$ cat src/rtl/timer_ctrl_if.sv
// Bundles the timer_ctrl request/response signals and the downstream counter hook-up.
// Latency: none, wiring only.
// Backpressure: none; start is dropped when the timer is busy, no handshake is stalled.
interface timer_ctrl_if #(
  parameter int COUNT_WIDTH    = 5,
  parameter int PRESCALE_WIDTH = 4
);
  // control requests
  logic                      start;
  logic                      stop;
  logic                      auto_reload;
  logic [COUNT_WIDTH-1:0]    period;
  logic [PRESCALE_WIDTH-1:0] prescale;
  logic                      irq_clr;
  // downstream down-counter value fed back to the timer
  logic [COUNT_WIDTH-1:0]    count;
  // timer outputs
  logic                      cnt_load;
  logic [COUNT_WIDTH-1:0]    cnt_load_in;
  logic                      cnt_en;
  logic                      busy;
  logic                      expire;
  logic                      irq;

  // environment side: issues requests, owns the down-counter
  modport master (
    output start, stop, auto_reload, period, prescale, irq_clr, count,
    input  cnt_load, cnt_load_in, cnt_en, busy, expire, irq
  );

  // timer side
  modport slave (
    input  start, stop, auto_reload, period, prescale, irq_clr, count,
    output cnt_load, cnt_load_in, cnt_en, busy, expire, irq
  );
endinterface

$ cat src/rtl/timer_ctrl.sv
// Sequences an external down-counter: load, prescaled enables, expiry pulse and sticky irq.
// Latency: start at cycle 0 -> cnt_load at 1 -> expire at N*(P+1)+3; auto-reload repeats at that interval.
// Backpressure: none; start is ignored while busy, stop aborts to IDLE on the next edge.
// Build option: define TIMER_CTRL_PRESCALE_EN to enable the prescaler, otherwise it behaves as P=0.
module timer_ctrl #(
  parameter int COUNT_WIDTH    = 5,
  parameter int PRESCALE_WIDTH = 4
) (
  input  logic          clk,
  input  logic          rst,
  timer_ctrl_if.slave   bus
);

  typedef enum logic [1:0] {
    IDLE = 2'd0,
    LOAD = 2'd1,
    RUN  = 2'd2,
    DONE = 2'd3
  } state_t;

  state_t                 state_q, state_d;
  logic [COUNT_WIDTH-1:0] period_q, period_d;
  logic                   irq_q, irq_d;
  logic                   tick;
  logic                   count_zero;
  logic                   start_acc;

  assign count_zero = (bus.count == '0);
  // start is only looked at in IDLE; a start while busy is simply dropped
  assign start_acc  = (state_q == IDLE) && bus.start;

`ifdef TIMER_CTRL_PRESCALE_EN
  logic [PRESCALE_WIDTH-1:0] prescale_q, prescale_d;
  logic [PRESCALE_WIDTH-1:0] presc_cnt_q, presc_cnt_d;

  // prescale value and prescaler counter registers
  always_ff @(posedge clk) begin
    if (!rst) begin
      prescale_q  <= '0;
      presc_cnt_q <= '0;
    end else begin
      prescale_q  <= prescale_d;
      presc_cnt_q <= presc_cnt_d;
    end
  end

  // latch divide value on accepted start; count 0..P only while running, held at 0 elsewhere
  always_comb begin
    prescale_d  = prescale_q;
    presc_cnt_d = '0;
    if (start_acc) begin
      prescale_d = bus.prescale;
    end
    if (state_q == RUN) begin
      if (presc_cnt_q == prescale_q) begin
        presc_cnt_d = '0;
      end else begin
        presc_cnt_d = PRESCALE_WIDTH'(presc_cnt_q + 1'b1);
      end
    end
  end

  assign tick = (state_q == RUN) && (presc_cnt_q == prescale_q);
`else
  // prescale input is kept on the interface for pin compatibility but has no effect here
  logic unused_prescale;
  assign unused_prescale = ^bus.prescale;
  assign tick            = (state_q == RUN);
`endif

  // state, latched period and sticky irq registers
  always_ff @(posedge clk) begin
    if (!rst) begin
      state_q  <= IDLE;
      period_q <= '0;
      irq_q    <= 1'b0;
    end else begin
      state_q  <= state_d;
      period_q <= period_d;
      irq_q    <= irq_d;
    end
  end

  // next-state: stop beats expiry, start beats stop in IDLE
  always_comb begin
    state_d = state_q;
    unique case (state_q)
      IDLE: if (bus.start) state_d = LOAD;
      LOAD: state_d = bus.stop ? IDLE : RUN;
      RUN: begin
        if (bus.stop)       state_d = IDLE;
        else if (count_zero) state_d = DONE;
      end
      DONE: begin
        if (bus.stop)            state_d = IDLE;
        else if (bus.auto_reload) state_d = LOAD;
        else                      state_d = IDLE;
      end
      default: state_d = IDLE;
    endcase
  end

  // period latch and irq: an expiry in the same cycle as irq_clr keeps irq set
  always_comb begin
    period_d = period_q;
    irq_d    = irq_q;
    if (start_acc) begin
      period_d = bus.period;
    end
    if (state_q == DONE) begin
      irq_d = 1'b1;
    end else if (bus.irq_clr) begin
      irq_d = 1'b0;
    end
  end

  // outputs decoded from registered state; cnt_en also masked by count so the counter never wraps
  always_comb begin
    bus.cnt_load    = (state_q == LOAD);
    bus.cnt_en      = tick && !count_zero;
    bus.busy        = (state_q != IDLE);
    bus.expire      = (state_q == DONE);
    bus.irq         = irq_q;
    bus.cnt_load_in = period_q;
  end

endmodule
$ cat src/flat_wrapper.sv
// flat-port wrapper written by rule: the top's interface ports become plain ports
module timer_ctrl_flat 
#(
  parameter int COUNT_WIDTH    = 5,
  parameter int PRESCALE_WIDTH = 4
)
  (clk, rst, bus_start, bus_stop, bus_auto_reload, bus_period, bus_prescale, bus_irq_clr, bus_count, bus_cnt_load, bus_cnt_load_in, bus_cnt_en, bus_busy, bus_expire, bus_irq);
  timer_ctrl_if #(.COUNT_WIDTH(COUNT_WIDTH), .PRESCALE_WIDTH(PRESCALE_WIDTH)) bus_i ();
  input  logic clk;
  input  logic rst;
  input wire logic [$bits(bus_i.start)-1:0] bus_start;
  input wire logic [$bits(bus_i.stop)-1:0] bus_stop;
  input wire logic [$bits(bus_i.auto_reload)-1:0] bus_auto_reload;
  input wire logic [$bits(bus_i.period)-1:0] bus_period;
  input wire logic [$bits(bus_i.prescale)-1:0] bus_prescale;
  input wire logic [$bits(bus_i.irq_clr)-1:0] bus_irq_clr;
  input wire logic [$bits(bus_i.count)-1:0] bus_count;
  output wire logic [$bits(bus_i.cnt_load)-1:0] bus_cnt_load;
  output wire logic [$bits(bus_i.cnt_load_in)-1:0] bus_cnt_load_in;
  output wire logic [$bits(bus_i.cnt_en)-1:0] bus_cnt_en;
  output wire logic [$bits(bus_i.busy)-1:0] bus_busy;
  output wire logic [$bits(bus_i.expire)-1:0] bus_expire;
  output wire logic [$bits(bus_i.irq)-1:0] bus_irq;
  assign bus_i.start = bus_start;
  assign bus_i.stop = bus_stop;
  assign bus_i.auto_reload = bus_auto_reload;
  assign bus_i.period = bus_period;
  assign bus_i.prescale = bus_prescale;
  assign bus_i.irq_clr = bus_irq_clr;
  assign bus_i.count = bus_count;
  assign bus_cnt_load = bus_i.cnt_load;
  assign bus_cnt_load_in = bus_i.cnt_load_in;
  assign bus_cnt_en = bus_i.cnt_en;
  assign bus_busy = bus_i.busy;
  assign bus_expire = bus_i.expire;
  assign bus_irq = bus_i.irq;
  timer_ctrl #(.COUNT_WIDTH(COUNT_WIDTH), .PRESCALE_WIDTH(PRESCALE_WIDTH)) u_core (.clk(clk), .rst(rst), .bus(bus_i));
endmodule
$ cat config.mk
export PLATFORM = ihp-sg13g2
export DESIGN_NAME = timer_ctrl_flat
export DESIGN_NICKNAME = d
export VERILOG_FILES = /design/src/rtl/timer_ctrl_if.sv /design/src/rtl/timer_ctrl.sv /design/src/flat_wrapper.sv
export SDC_FILE = /design/constraint.sdc
export NUM_CORES = 1
export LEC_CHECK = 0
export CAP_MARGIN = 20
export CELL_PAD_IN_SITES_DETAIL_PLACEMENT = 1
export CELL_PAD_IN_SITES_GLOBAL_PLACEMENT = 2
export CORE_AREA = 35 35 98 101
export CTS_CLUSTER_SIZE = 5
export DETAILED_ROUTE_END_ITERATION = 8
export DIE_AREA = 0 0 133 136
export DONT_BUFFER_PORTS = 1
export GPL_TIMING_DRIVEN = 0
export PLACE_DENSITY = 0.51
export SLEW_MARGIN = 20
export SYNTH_ARGS = -nofsm -noshare
export SYNTH_HDL_FRONTEND = slang
export SYNTH_SLANG_ARGS = --single-unit
$ cat constraint.sdc
create_clock -name clk -period 0.88 [get_ports clk]
set_input_delay 0.044 -clock clk [delete_from_list [all_inputs] [get_ports clk]]
set_output_delay 0.044 -clock clk [all_outputs]
set_load 0.05 [all_outputs]
# Yosys cells after proc, flatten, opt, wreduce, memory -nomap -nowiden
# Index checks and enable logic that the tools add are counted.
[word_totals]
in_bits = 20
output_inout_bits = 10
ff_bits = 8
word_cells = 25
[classes]
reduce_logical = 8
eq_ne = 5
mux = 9
[ops]
columns = ["cell", "n"]
rows = [
  ["$mux W2", 5],
  ["$pmux W2 S4", 1],
  ["$logic_not A5 Y1", 1],
  ["$eq A2 B2 Y1 const B", 2],
  ["$reduce_bool A2 Y1", 2],
  ["$mux W1", 3],
  ["$ne A3 B3 Y1 const B", 1],
  ["$eq A2 B1 Y1 const B", 1],
  ["$logic_and A1 B1 Y1", 2],
  ["$logic_not A2 Y1", 1],
  ["$ne A2 B2 Y1 const B", 1],
  ["$reduce_and A2 Y1", 1],
  ["$logic_not A1 Y1", 1],
]

# Longest topological paths before layout
# Gate-level depths: netlist of the first run.
[logic_depth]
ltp_word = 4
depth_mapped = 4
depth_no_buf = 4

# Worst setup path before layout of the first run
# No wires, ideal clock.
[synth_timing]
path_kind = "flip-flop to flip-flop"
startpoint = "register u_core.state_q[1]"
endpoint = "register u_core.period_q[0], in the netlist u_core.bus.cnt_load_in[0]"
setup_slack_ns = 0.095
path_buffers = 0
synth_period_minus_slack_ns = 0.785
stages_incl_launch_ff = 5
t_arrival_ns = 0.661
setup_time_ns = 0.124
required_ns = 0.756
cell_sequence = "dfrbpq_1 -> nor2_2 -> inv_2 -> o21ai_1 -> a21oi_1"
[synth_between]
elab_chain_cells = 2
[synth_lines]
columns = ["item", "line_no", "source"]
rows = [
  ["start: declaration", "timer_ctrl.sv:21", "state_t state_q, state_d;"],
  ["start signal: assignment", "timer_ctrl.sv:78", "state_q <= state_d;"],
  ["$logic_not A2 Y1", "timer_ctrl.sv:30", "assign start_acc = (state_q == IDLE) && bus.start;"],
  ["$logic_and A1 B1 Y1", "timer_ctrl.sv:30", ""],
  ["end signal: assignment", "timer_ctrl.sv:79", "period_q <= period_d;"],
  ["end: declaration", "timer_ctrl.sv:22", "logic [COUNT_WIDTH-1:0] period_q, period_d;"],
]
# No other way between the ends.
# A chain may end at the register's enable or synchronous reset.

# Final worst setup path of the first run
[layout_timing]
startpoint = "register u_core.state_q[0]"
endpoint = "register u_core.irq_q, in the netlist u_core.bus.irq"
[layout_between]
elab_chain_cells = 2
word_cells_on_any_way = 3
cone_classes = "1 x eq/ne; 1 x mux; 1 x reduce/logical"
[layout_lines]
columns = ["item", "line_no", "source"]
rows = [
  ["$eq A2 B2 Y1 (*)", "n/a", ""],
  ["via bus_expire", "flat_wrapper.sv:22", "output wire logic [$bits(bus_i.expire)-1:0] bus_expire;"],
  ["$mux W1 / $reduce_bool A2 Y1 (equally long branches)", "n/a", ""],
  ["end signal: assignment", "timer_ctrl.sv:80", "irq_q <= irq_d;"],
  ["end: declaration", "timer_ctrl.sv:23", "logic irq_q, irq_d;"],
]
# Mark *: on every way through the listed nets, which the timed path passes. The rest lies on a longest branch.

==> summary.md, run 1 <==
| Metric | Value |
|---|---|
| Primary FF master, synth | dfrbpq_1 |
| Worst reg2reg path depth | 4 |
| Post-DRT Antenna Nets | 0 |
| CP max stage cell | and2_1 |
| Yosys cell types | 18 |
| ANT cells | 0 |
| Clk buf depth | 2 |
| GP Congestion | 0.496 |
| Maxcap violations | 0 |
| Largest net degree at the start of global routing | 9 |
| Post-detail-place hpwl | 1820 µm |
| Worst-margin pin slew | 0.263 ns |
| Worst reg2reg path startpoint | u_core.state_q[0]$_SDFFE_PN0P_ |
| Total number of vias | 341 |
| Post-route insts no fill | 65 |
| WP data arrival | 0.85 ns |
| RSZ-0062 raised after global routing | true |
| Syn-to-layout area delta | 30.1% |
| CP top delay family | simple AND/OR/NAND/NOR gates |
| Critical Path RT | 0.91 ns |
| Synth area leaders | dfrbpq_1, a21oi_1, nand3_1 |
| Syn avg cell area | 16.5 µm² |
| Initial Util | 0.190 |
| Total grt overflow | 0 |
| CTS Sinks | 8 |
| Hold Slack | 0.00381 ns |
| R2R setup slack | 0.06 ns |
| Share of cells above drive strength 1 | 0.185 |
| Synth top area share | 0.541 |
| Largest vdd supply drop | 2840 µV |
| Yosys synthesis warning count | 1 |
| Die height | 136 µm |
| Final Instance Area | 942 µm² |
| Vias per cell | 5.25 |
| Slew Limit Headroom | 0.895 |
| Die Wd | 133 µm |
| Static Leak | 175 nW |
| Die ar. | 0.0181 mm² |
| Setup_tns | 0 ns |
| Pwr per Cell Area | 836 mW/mm² |
| Initial antenna violation count | 0 |
| Minimum setup slack in the final design | 0.0628 ns |
| Clock Skew | 0.00358 ns |
| WL final | 2210 µm |
| Htree depth | 1 |
| Max Clk Rate | 1.22 GHz |
| Worst Path Buf+Inv | 1 |
| Final setup violation count | 0 |
| Drt first pass iters | 4 |
| Synth Instances | 44 |
| Final hold viol count | 0 |
| Reg clk slew, reported paths | 0.05 ns |
| Cell Area, Placed | 775 µm² |
| Layout Nets | 87 |
| Clock Latency Late Sink | 0.15 ns |
| CTS tree | built |
| Initial DRC Count | 6 |
| Vias in the first global route | 367 |
| Total track usage | 0.0169 |
| CP max stage delay | 0.25 ns |
| First-pass GRT wire length | 2980 µm |
| Worst setup path endpoint | u_core.bus.irq$_SDFFE_PN0P_ |
| Count leader, synth | dfrbpq_1 |
| Root buffer cell | buf_2 |
| IO Count | 30 |
| Worst-path cell chain | buf_1, and2_1, a21oi_1, nor2_1 |
| Tmin final | 0.817 ns |
| Status | finished clean |
| CTS buffer count | 3 |
| Setup CP Type | reg2reg |
| Filler Cell Count | 300 |
| Synth Cell Area | 724 µm² |
| PortBufs | 0 |
| Seq/Total Area, Yosys | 0.541 |
| Hold crit path type | in2reg |
| R2R Path End | u_core.bus.irq$_SDFFE_PN0P_ |
| Top cells by count, synth | dfrbpq_1, a21oi_1, nand3_1, inv_1, o21ai_1 |
| Period utilization | 0.929 |
| Remaining DRCs | 0 |
| Critical Path Sink Type | flop |
| Synth area leader | dfrbpq_1 |
| Pins over their fanout limit | 0 |
| Tap cells | 0 |
| CP Launch Point | u_core.state_q[0]$_SDFFE_PN0P_ |
| Placed cells | 51 |
| FF+latch count, synth | 8 |
| CP Max Fanout | 4 |
| Crit path depth | 4 |
| Slew Limit Fails | 0 |
| CP Launch Type | flop |
| # rows | 16 |
| Core Box Area | 0.00380 mm² |
| Drt wl/cell | 34.0 µm |
| Setup WS pre-CTS | -0.0422 ns |
==> worst min path at each step <==
stage | start | to | slack, ns | depth (start not counted)
2_1_floorplan | bus_stop | u_core.state_q[1]$_SDFFE_PN0P_ | 0.10 | 1
3_3_place_gp | bus_stop | u_core.state_q[1]$_SDFFE_PN0P_ | 0.11 | 1
3_5_place_dp | bus_stop | u_core.state_q[1]$_SDFFE_PN0P_ | 0.11 | 1
4_1_cts | bus_period[1] | u_core.bus.cnt_load_in[1]$_SDFFE_PN0P_ | 0.0005 | 2
5_1_grt | bus_period[1] | u_core.bus.cnt_load_in[1]$_SDFFE_PN0P_ | 0.002 | 2
6_report | bus_start | u_core.bus.cnt_load_in[2]$_SDFFE_PN0P_ | 0.004 | 2
==> state kept, by name, indices dropped and copies added, names as in the netlist <==
name                    count
u_core.state_q              2
u_core.bus.irq              1
u_core.bus.cnt_load_in      5
==> repair_timing <==
action	4_1_cts	5_1_grt
hold buffers	4	1
setup buffers	3	3
hold endpoints to repair	4	1
setup endpoints to repair	6	1
pin swaps	1	1
gates resized for setup	3	1
==> cells by family (layout without fill, tap and decap cells) <==
group,count (synthesis),after routing,synth area share
compound gates,13,13,0.178
xor+xnor,1,1,0.0201
buf+inv,6,20,0.0476
flops,8,8,0.541
other cells,1,8,0.0100
simple gates,15,15,0.203
==> layout by cell type (no fill, tap or decap) <==
cell	n
dfrbpq_1	6
inv_1	5
and2_1	1
nand2_1	1
nor2_2	1
buf_1	4
dlygate4sd3_1	5
nand2b_1	2
nor4_2	1
nor2_1	1
nor3_1	1
dfrbpq_2	2
xnor2_1	1
o21ai_1	5
a21oi_2	1
a221oi_1	1
nor2b_2	1
inv_4	1
tiehi	8
a21oi_1	6
buf_2	5
nand3_1	6
==> metal layers <==
| metal | routed length (µm) | share of wire | track usage | vias to the layer above |
|---|---|---|---|---|
| Metal5 | 0 | 0 | 0 | - |
| Metal1 | - | - | - | 194 |
| Metal4 | 11 | 0.0050 | 0 | 0 |
| Metal2 | 965 | 0.44 | 0.0317 | 144 |
| Metal3 | 1230 | 0.56 | 0.0352 | 3 |
==> worst reg2reg max path: stages (launching register included) <==
cell,delay [ns]
dfrbpq_2,0.21
buf_1,0.10
and2_1,0.25
a21oi_1,0.08
nor2_1,0.06
==> cell type report <==
cell class,instances,area (µm²),area share
multi-input combinational,29,294,0.312
inverter,6,38.1,0.0405
timing repair buffer,11,129,0.137
sequential,8,396,0.420
tie,8,58.1,0.0617
clock buffer,3,27.2,0.0289
==> report_power, final <==
group          total, mW  internal, mW  switching, mW
registers          0.549         0.516         0.0339
logic             0.0932        0.0374         0.0559
clock network      0.145        0.0674         0.0770
total              0.787         0.620          0.167
==> metrics by stage <==
step / power [mW] / util
after floorplan: 0.607 / -
after global placement: 0.624 / 0.204
after detailed placement: 0.624 / 0.204
after CTS: 0.792 / 0.237
after global routing: 0.819 / 0.248
final: 0.787 / 0.248
Note: power is estimated with default switching activity, not from simulation.
==> inputs of run 2 (changes only) <==
--- a/config.mk
+++ b/config.mk
@@ -5,6 +5,7 @@
 export SDC_FILE = /design/constraint.sdc
 export NUM_CORES = 1
 export LEC_CHECK = 0
+export ABC_AREA = 1
 export CAP_MARGIN = 20
 export CELL_PAD_IN_SITES_DETAIL_PLACEMENT = 1
 export CELL_PAD_IN_SITES_GLOBAL_PLACEMENT = 2
@@ -14,8 +15,7 @@
 export DIE_AREA = 0 0 133 136
 export DONT_BUFFER_PORTS = 1
 export GPL_TIMING_DRIVEN = 0
-export PLACE_DENSITY = 0.51
-export SLEW_MARGIN = 20
+export PLACE_DENSITY = 0.52
 export SYNTH_ARGS = -nofsm -noshare
 export SYNTH_HDL_FRONTEND = slang
 export SYNTH_SLANG_ARGS = --single-unit
==> run 2 against run 1 <==
Register-to-register slack better by 0.03 ns. Count of clock-buffer cells in the layout did not move. Utilization fell by 2.6 points. Non-clock buffer count down 8. Sequential share of layout area increased by 4.8 points. Largest power group unchanged.
==> summary.md, run 2 <==
| Metric | Value |
|---|---|
| Status | finished clean |
| Slew Limit Fails | 0 |
| Synth area leaders | dfrbpq_1, inv_1, a21oi_1 |
| Synth area leader | dfrbpq_1 |
| Setup WS pre-CTS | 0.0116 ns |
| Yosys cell types | 15 |
| Post-detail-place hpwl | 1830 µm |
| Maxcap violations | 0 |
| Drt wl/cell | 33.7 µm |
| Yosys synthesis warning count | 1 |
| Worst-margin pin slew | 0.256 ns |
| Synth Cell Area | 713 µm² |
| Clk buf depth | 2 |
| CP Launch Type | flop |
| CP max stage delay | 0.22 ns |
| Share of cells above drive strength 1 | 0.145 |
| Vias in the first global route | 366 |
| FF+latch count, synth | 8 |
| Layout Nets | 84 |
| Seq/Total Area, Yosys | 0.550 |
| Setup_tns | 0 ns |
| Remaining DRCs | 0 |
| # rows | 16 |
| Total number of vias | 311 |
| Htree depth | 1 |
| Slew Limit Headroom | 0.898 |
| Wire length on Metal4 | 0 µm |
| Count leader, synth | inv_1 |
| Initial antenna violation count | 0 |
| Synth Instances | 49 |
| Period utilization | 0.898 |
| Commonest non-fill, non-tap cells in the layout | inv_1, tiehi, dfrbpq_1 |
| Critical Path Sink Type | flop |
| Max Clk Rate | 1.26 GHz |
| Initial DRC Count | 12 |
| Metal3 WL | 855 µm |
| Post-CTS setup buffers | 0 |
| CTS tree | built |
| Total grt overflow | 0 |
| Commonest non-fill, non-tap cell in the layout | inv_1 |
| Final hold viol count | 0 |
| Static Leak | 181 nW |
| Syn-to-layout area delta | 18.1% |
| Die Wd | 133 µm |
| WL final | 2090 µm |
| Clock Latency Late Sink | 0.15 ns |
| Pins over their fanout limit | 0 |
| Clock Skew | 0.00255 ns |
| Setup CP Type | reg2reg |
| Max reg flops | 5 |
| ANT cells | 0 |
| CP max stage cell | dfrbpq_2 |
| IO Count | 30 |
| Worst-path cell chain | nor2_2, nand2_2, buf_2, o21ai_1, a21oi_1 |
| Final setup violation count | 0 |
| CP Max Fanout | 8 |
| Initial Util | 0.187 |
| Synth top area share | 0.550 |
| Drt first pass iters | 2 |
| CTS Sinks | 8 |
| Die height | 136 µm |
| Total track usage | 0.0160 |
| Vias per cell | 5.02 |
| Core Box Area | 0.00380 mm² |
| CTS buffer count | 3 |
| Critical Path RT | 0.92 ns |
| Hold crit path type | in2reg |
| Largest vdd supply drop | 1930 µV |
| GP Congestion | 0.496 |
| Tap cells | 0 |
| Die ar. | 0.0181 mm² |
| Root buffer cell | buf_2 |
| WP data arrival | 0.83 ns |
| Post-DRT Antenna Nets | 0 |
| Syn avg cell area | 14.6 µm² |
| PortBufs | 0 |
| Top cells by count, synth | inv_1, dfrbpq_1, a21oi_1, nor2_1, o21ai_1 |
| Primary FF master, synth | dfrbpq_1 |
| Largest net degree at the start of global routing | 9 |
| Minimum setup slack in the final design | 0.0893 ns |
| Tmin final | 0.791 ns |
| Metal2 WL | 1230 µm |
| First-pass GRT wire length | 2860 µm |
| Reg clk slew, reported paths | 0.05 ns |
| Pwr per Cell Area | 988 mW/mm² |
| RSZ-0062 raised after global routing | false |
-- run 2: power breakdown --
part	total, mW	switching (mW)	internal, mW
Clock	0.148	0.0805	0.0675
Sequential	0.585	0.0545	0.530
Combinational	0.0986	0.0690	0.0296
-- run 2: kinds of logic after synthesis --
family	Yosys count	share of synthesized area
AND/OR/NAND/NOR	17	0.201
AO/OA/AOI/OAI	12	0.155
buffers and inverters	11	0.0840
flip-flops	8	0.550
other	1	0.0102
-- run 2: path summary, 6_finish.rpt --
check	start	to	slack, ns	depth (start not counted)
min reg2reg	u_core.state_q[1]$_SDFFE_PN0P_	u_core.bus.irq$_SDFFE_PN0P_	0.36	2
max reg2reg	u_core.state_q[1]$_SDFFE_PN0P_	u_core.bus.cnt_load_in[3]$_SDFFE_PN0P_	0.09	5
min	rst	u_core.bus.irq$_SDFFE_PN0P_	0.0008	2
max	u_core.state_q[1]$_SDFFE_PN0P_	u_core.bus.cnt_load_in[3]$_SDFFE_PN0P_	0.09	5
-- run 2: cell type report --
class,instances,area [µm²]
Sequential cell,8,394
Tie cell,8,58.1
Inverter,11,59.9
Clock buffer,3,27.2
Fill cell,296,2960
Timing Repair Buffer,3,41.7
Multi-Input combinational cell,29,261
-- run 2: metrics by stage --
step	hold WS [ns]	std cells	util	power (mW)	instance area (µm²)
2_1_floorplan	0.105	56	-	0.662	767
3_3_place_gp	0.109	56	0.202	0.684	767
3_5_place_dp	0.109	57	0.204	0.687	775
4_1_cts	0.0153	62	0.221	0.847	840
5_1_grt	0.0187	62	0.221	0.870	842
6_report	0.000839	62	0.221	0.831	842
-- run 2: critical path: cells and delay by family, from the launching register on --
family | cells | cell delay (ns)
flip-flops | 1 | 0.22
AND/OR/NAND/NOR | 2 | 0.18
AO/OA/AOI/OAI | 2 | 0.15
buffers and inverters | 1 | 0.13
-- run 2: what timing repair did --
action,CTS,global route
endpoints found under the setup margin,4,3
gates resized for setup,2,1
hold buffers,2,0
endpoints found under the hold margin,6,0
-- run 2: layer usage --
| metal | global-route usage | part of all wire | vias to the layer above |
|---|---|---|---|
| Metal5 | 0 | 0 | - |
| Metal4 | 0 | 0 | 0 |
| Metal3 | 0.0227 | 0.41 | 0 |
| Metal2 | 0.0439 | 0.59 | 133 |
| Metal1 | - | - | 178 |
==> inputs of run 3 (changes only) <==
--- a/config.mk
+++ b/config.mk
@@ -15,6 +15,7 @@
 export DIE_AREA = 0 0 133 136
 export DONT_BUFFER_PORTS = 1
 export GPL_TIMING_DRIVEN = 0
+export HOLD_SLACK_MARGIN = 0.08
 export PLACE_DENSITY = 0.52
 export SYNTH_ARGS = -nofsm -noshare
 export SYNTH_HDL_FRONTEND = slang
==> run 3 against run 2 <==
Flip-flop and latch count unchanged. Worst hold slack improved by 0.15 ns. First-iteration DRC count decreased by 50%. Clock power increased by 3%. Global-route usage increased by 0.094 points. Critical path depth unchanged. Total power increased by 3.6%. Wire length increased by 4.6%. Register-to-register slack about the same. Worst setup slack got worse by 0.0069 ns. Largest power group unchanged.
==> summary.md, run 3 (synthesized netlist as in run 2, its figures left out) <==
| Metric | Value |
|---|---|
| Status | finished clean |
| Drt first pass iters | 2 |
| WP data arrival | 0.84 ns |
| Initial Util | 0.187 |
| Tmin final | 0.798 ns |
| Critical Path Sink Type | flop |
| Static Leak | 175 nW |
| Slew Limit Fails | 0 |
| CP max stage delay | 0.22 ns |
| Clk buf depth | 2 |
| Commonest non-fill, non-tap cell in the layout | inv_1 |
| CP max stage cell | dfrbpq_2 |
| Total grt overflow | 0 |
| Slew Limit Headroom | 0.897 |
| Layout Nets | 92 |
| PortBufs | 0 |
| Max reg flops | 5 |
| CP Max Fanout | 8 |
| Setup WS pre-CTS | 0.0116 ns |
| Post-route insts no fill | 70 |
| Root buffer cell | buf_2 |
| CTS tree | built |
| Vias per cell | 4.87 |
| Hold crit path type | in2reg |
| RSZ-0062 raised after global routing | false |
| Max Used Layer | Metal3 |
| Total number of vias | 341 |
| # rows | 16 |
| Die Wd | 133 µm |
| Vias in the first global route | 395 |
| Period utilization | 0.906 |
| Syn-to-layout area delta | 36.1% |
| Worst-path cell chain | nor2_2, nand2_2, buf_2, o21ai_1, a21oi_1 |
| Share of cells above drive strength 1 | 0.129 |
| Drt wl/cell | 31.2 µm |
| Commonest non-fill, non-tap cells in the layout | inv_1, dlygate4sd3_1, tiehi |
| First-pass GRT wire length | 3060 µm |
| WL final | 2190 µm |
| Final setup violation count | 0 |
| Htree depth | 1 |
| Reg clk slew, reported paths | 0.05 ns |
| Post-DRT Antenna Nets | 0 |
| Die height | 136 µm |
| CTS buffer count | 3 |
| IO Count | 30 |
| Setup CP Type | reg2reg |
| Largest net degree at the start of global routing | 9 |
| Max Clk Rate | 1.25 GHz |
| Post-CTS setup buffers | 0 |
| Remaining DRCs | 0 |
| CP Launch Type | flop |
| Clock Latency Late Sink | 0.16 ns |
| Critical Path RT | 0.92 ns |
| Initial antenna violation count | 0 |
| Final hold viol count | 0 |
| Placed cells | 57 |
| Core Box Area | 0.00380 mm² |
| Largest vdd supply drop | 1930 µV |
| Setup_tns | 0 ns |
| Clock Skew | 0.00344 ns |
| Tap cells | 0 |
| GP Congestion | 0.496 |
| ANT cells | 0 |
| Total track usage | 0.0169 |
| Pwr per Cell Area | 887 mW/mm² |
| Worst-margin pin slew | 0.258 ns |
| Metal2 WL | 1290 µm |
| CTS Sinks | 8 |
| Metal3 WL | 897 µm |
| Initial DRC Count | 6 |
| Wire length on Metal4 | 0 µm |
| Maxcap violations | 0 |
| Minimum setup slack in the final design | 0.0824 ns |
| Post-detail-place hpwl | 1830 µm |
| Die ar. | 0.0181 mm² |
| Pins over their fanout limit | 0 |
## run 3: cell count changes in the layout (fill, tap and decap cells not counted), sizes merged
| cell | change |
|---|---|
| dlygate4sd3 | +7 |
| dlygate4sd2 | +1 |
## run 3: layout make-up
cell class              instances  area, µm²
clock buffers                   3       27.2
fillers                       288       2830
inverters                      11       59.9
multi-input cells              29        261
flip-flops and latches          8        394
tie cells                       8       58.1
repair buffers                 11        171
## run 3: report_power, final
group,switching [mW],internal (mW)
Clock,0.0854,0.0676
Sequential,0.0555,0.530
Combinational,0.0749,0.0480
## run 3: timing repair
item,CTS,global route
gates resized for setup,2,2
setup endpoints to repair,4,4
hold buffers,10,0
endpoints found under the hold margin,8,0
## run 3: per-stage QoR
stage,util,power [mW],hold slack (ns),instance area (µm²)
after floorplan,-,0.662,0.105,767
after global placement,0.202,0.684,0.109,767
after detailed placement,0.204,0.687,0.109,775
after CTS,0.255,0.871,0.148,971
after global routing,0.255,0.901,0.199,971
final,0.255,0.861,0.149,971
## run 3: worst paths after layout
kind | endpoint | slack, ns | cells after the start | start
setup / recovery | u_core.bus.cnt_load_in[3]$_SDFFE_PN0P_ | 0.08 | 5 | u_core.state_q[1]$_SDFFE_PN0P_
hold / removal | u_core.state_q[0]$_SDFFE_PN0P_ | 0.15 | 5 | bus_count[3]
setup reg to reg | u_core.bus.cnt_load_in[3]$_SDFFE_PN0P_ | 0.08 | 5 | u_core.state_q[1]$_SDFFE_PN0P_
hold reg to reg | u_core.bus.irq$_SDFFE_PN0P_ | 0.36 | 2 | u_core.state_q[1]$_SDFFE_PN0P_
## run 3: routing by layer
metal | GRT usage | vias to the layer above
Metal5 | 0 | -
Metal4 | 0 | 0
Metal3 | 0.0233 | 0
Metal2 | 0.0474 | 147
Metal1 | - | 194
## run 3: worst max-delay path, delay by kind of cell, from the launching register on
kind                   cells  cell delay, ns
buffers and inverters      1            0.13
and+or+nand+nor            2            0.19
AOI/OAI and AO/OA          2            0.15
DFF                        1            0.22
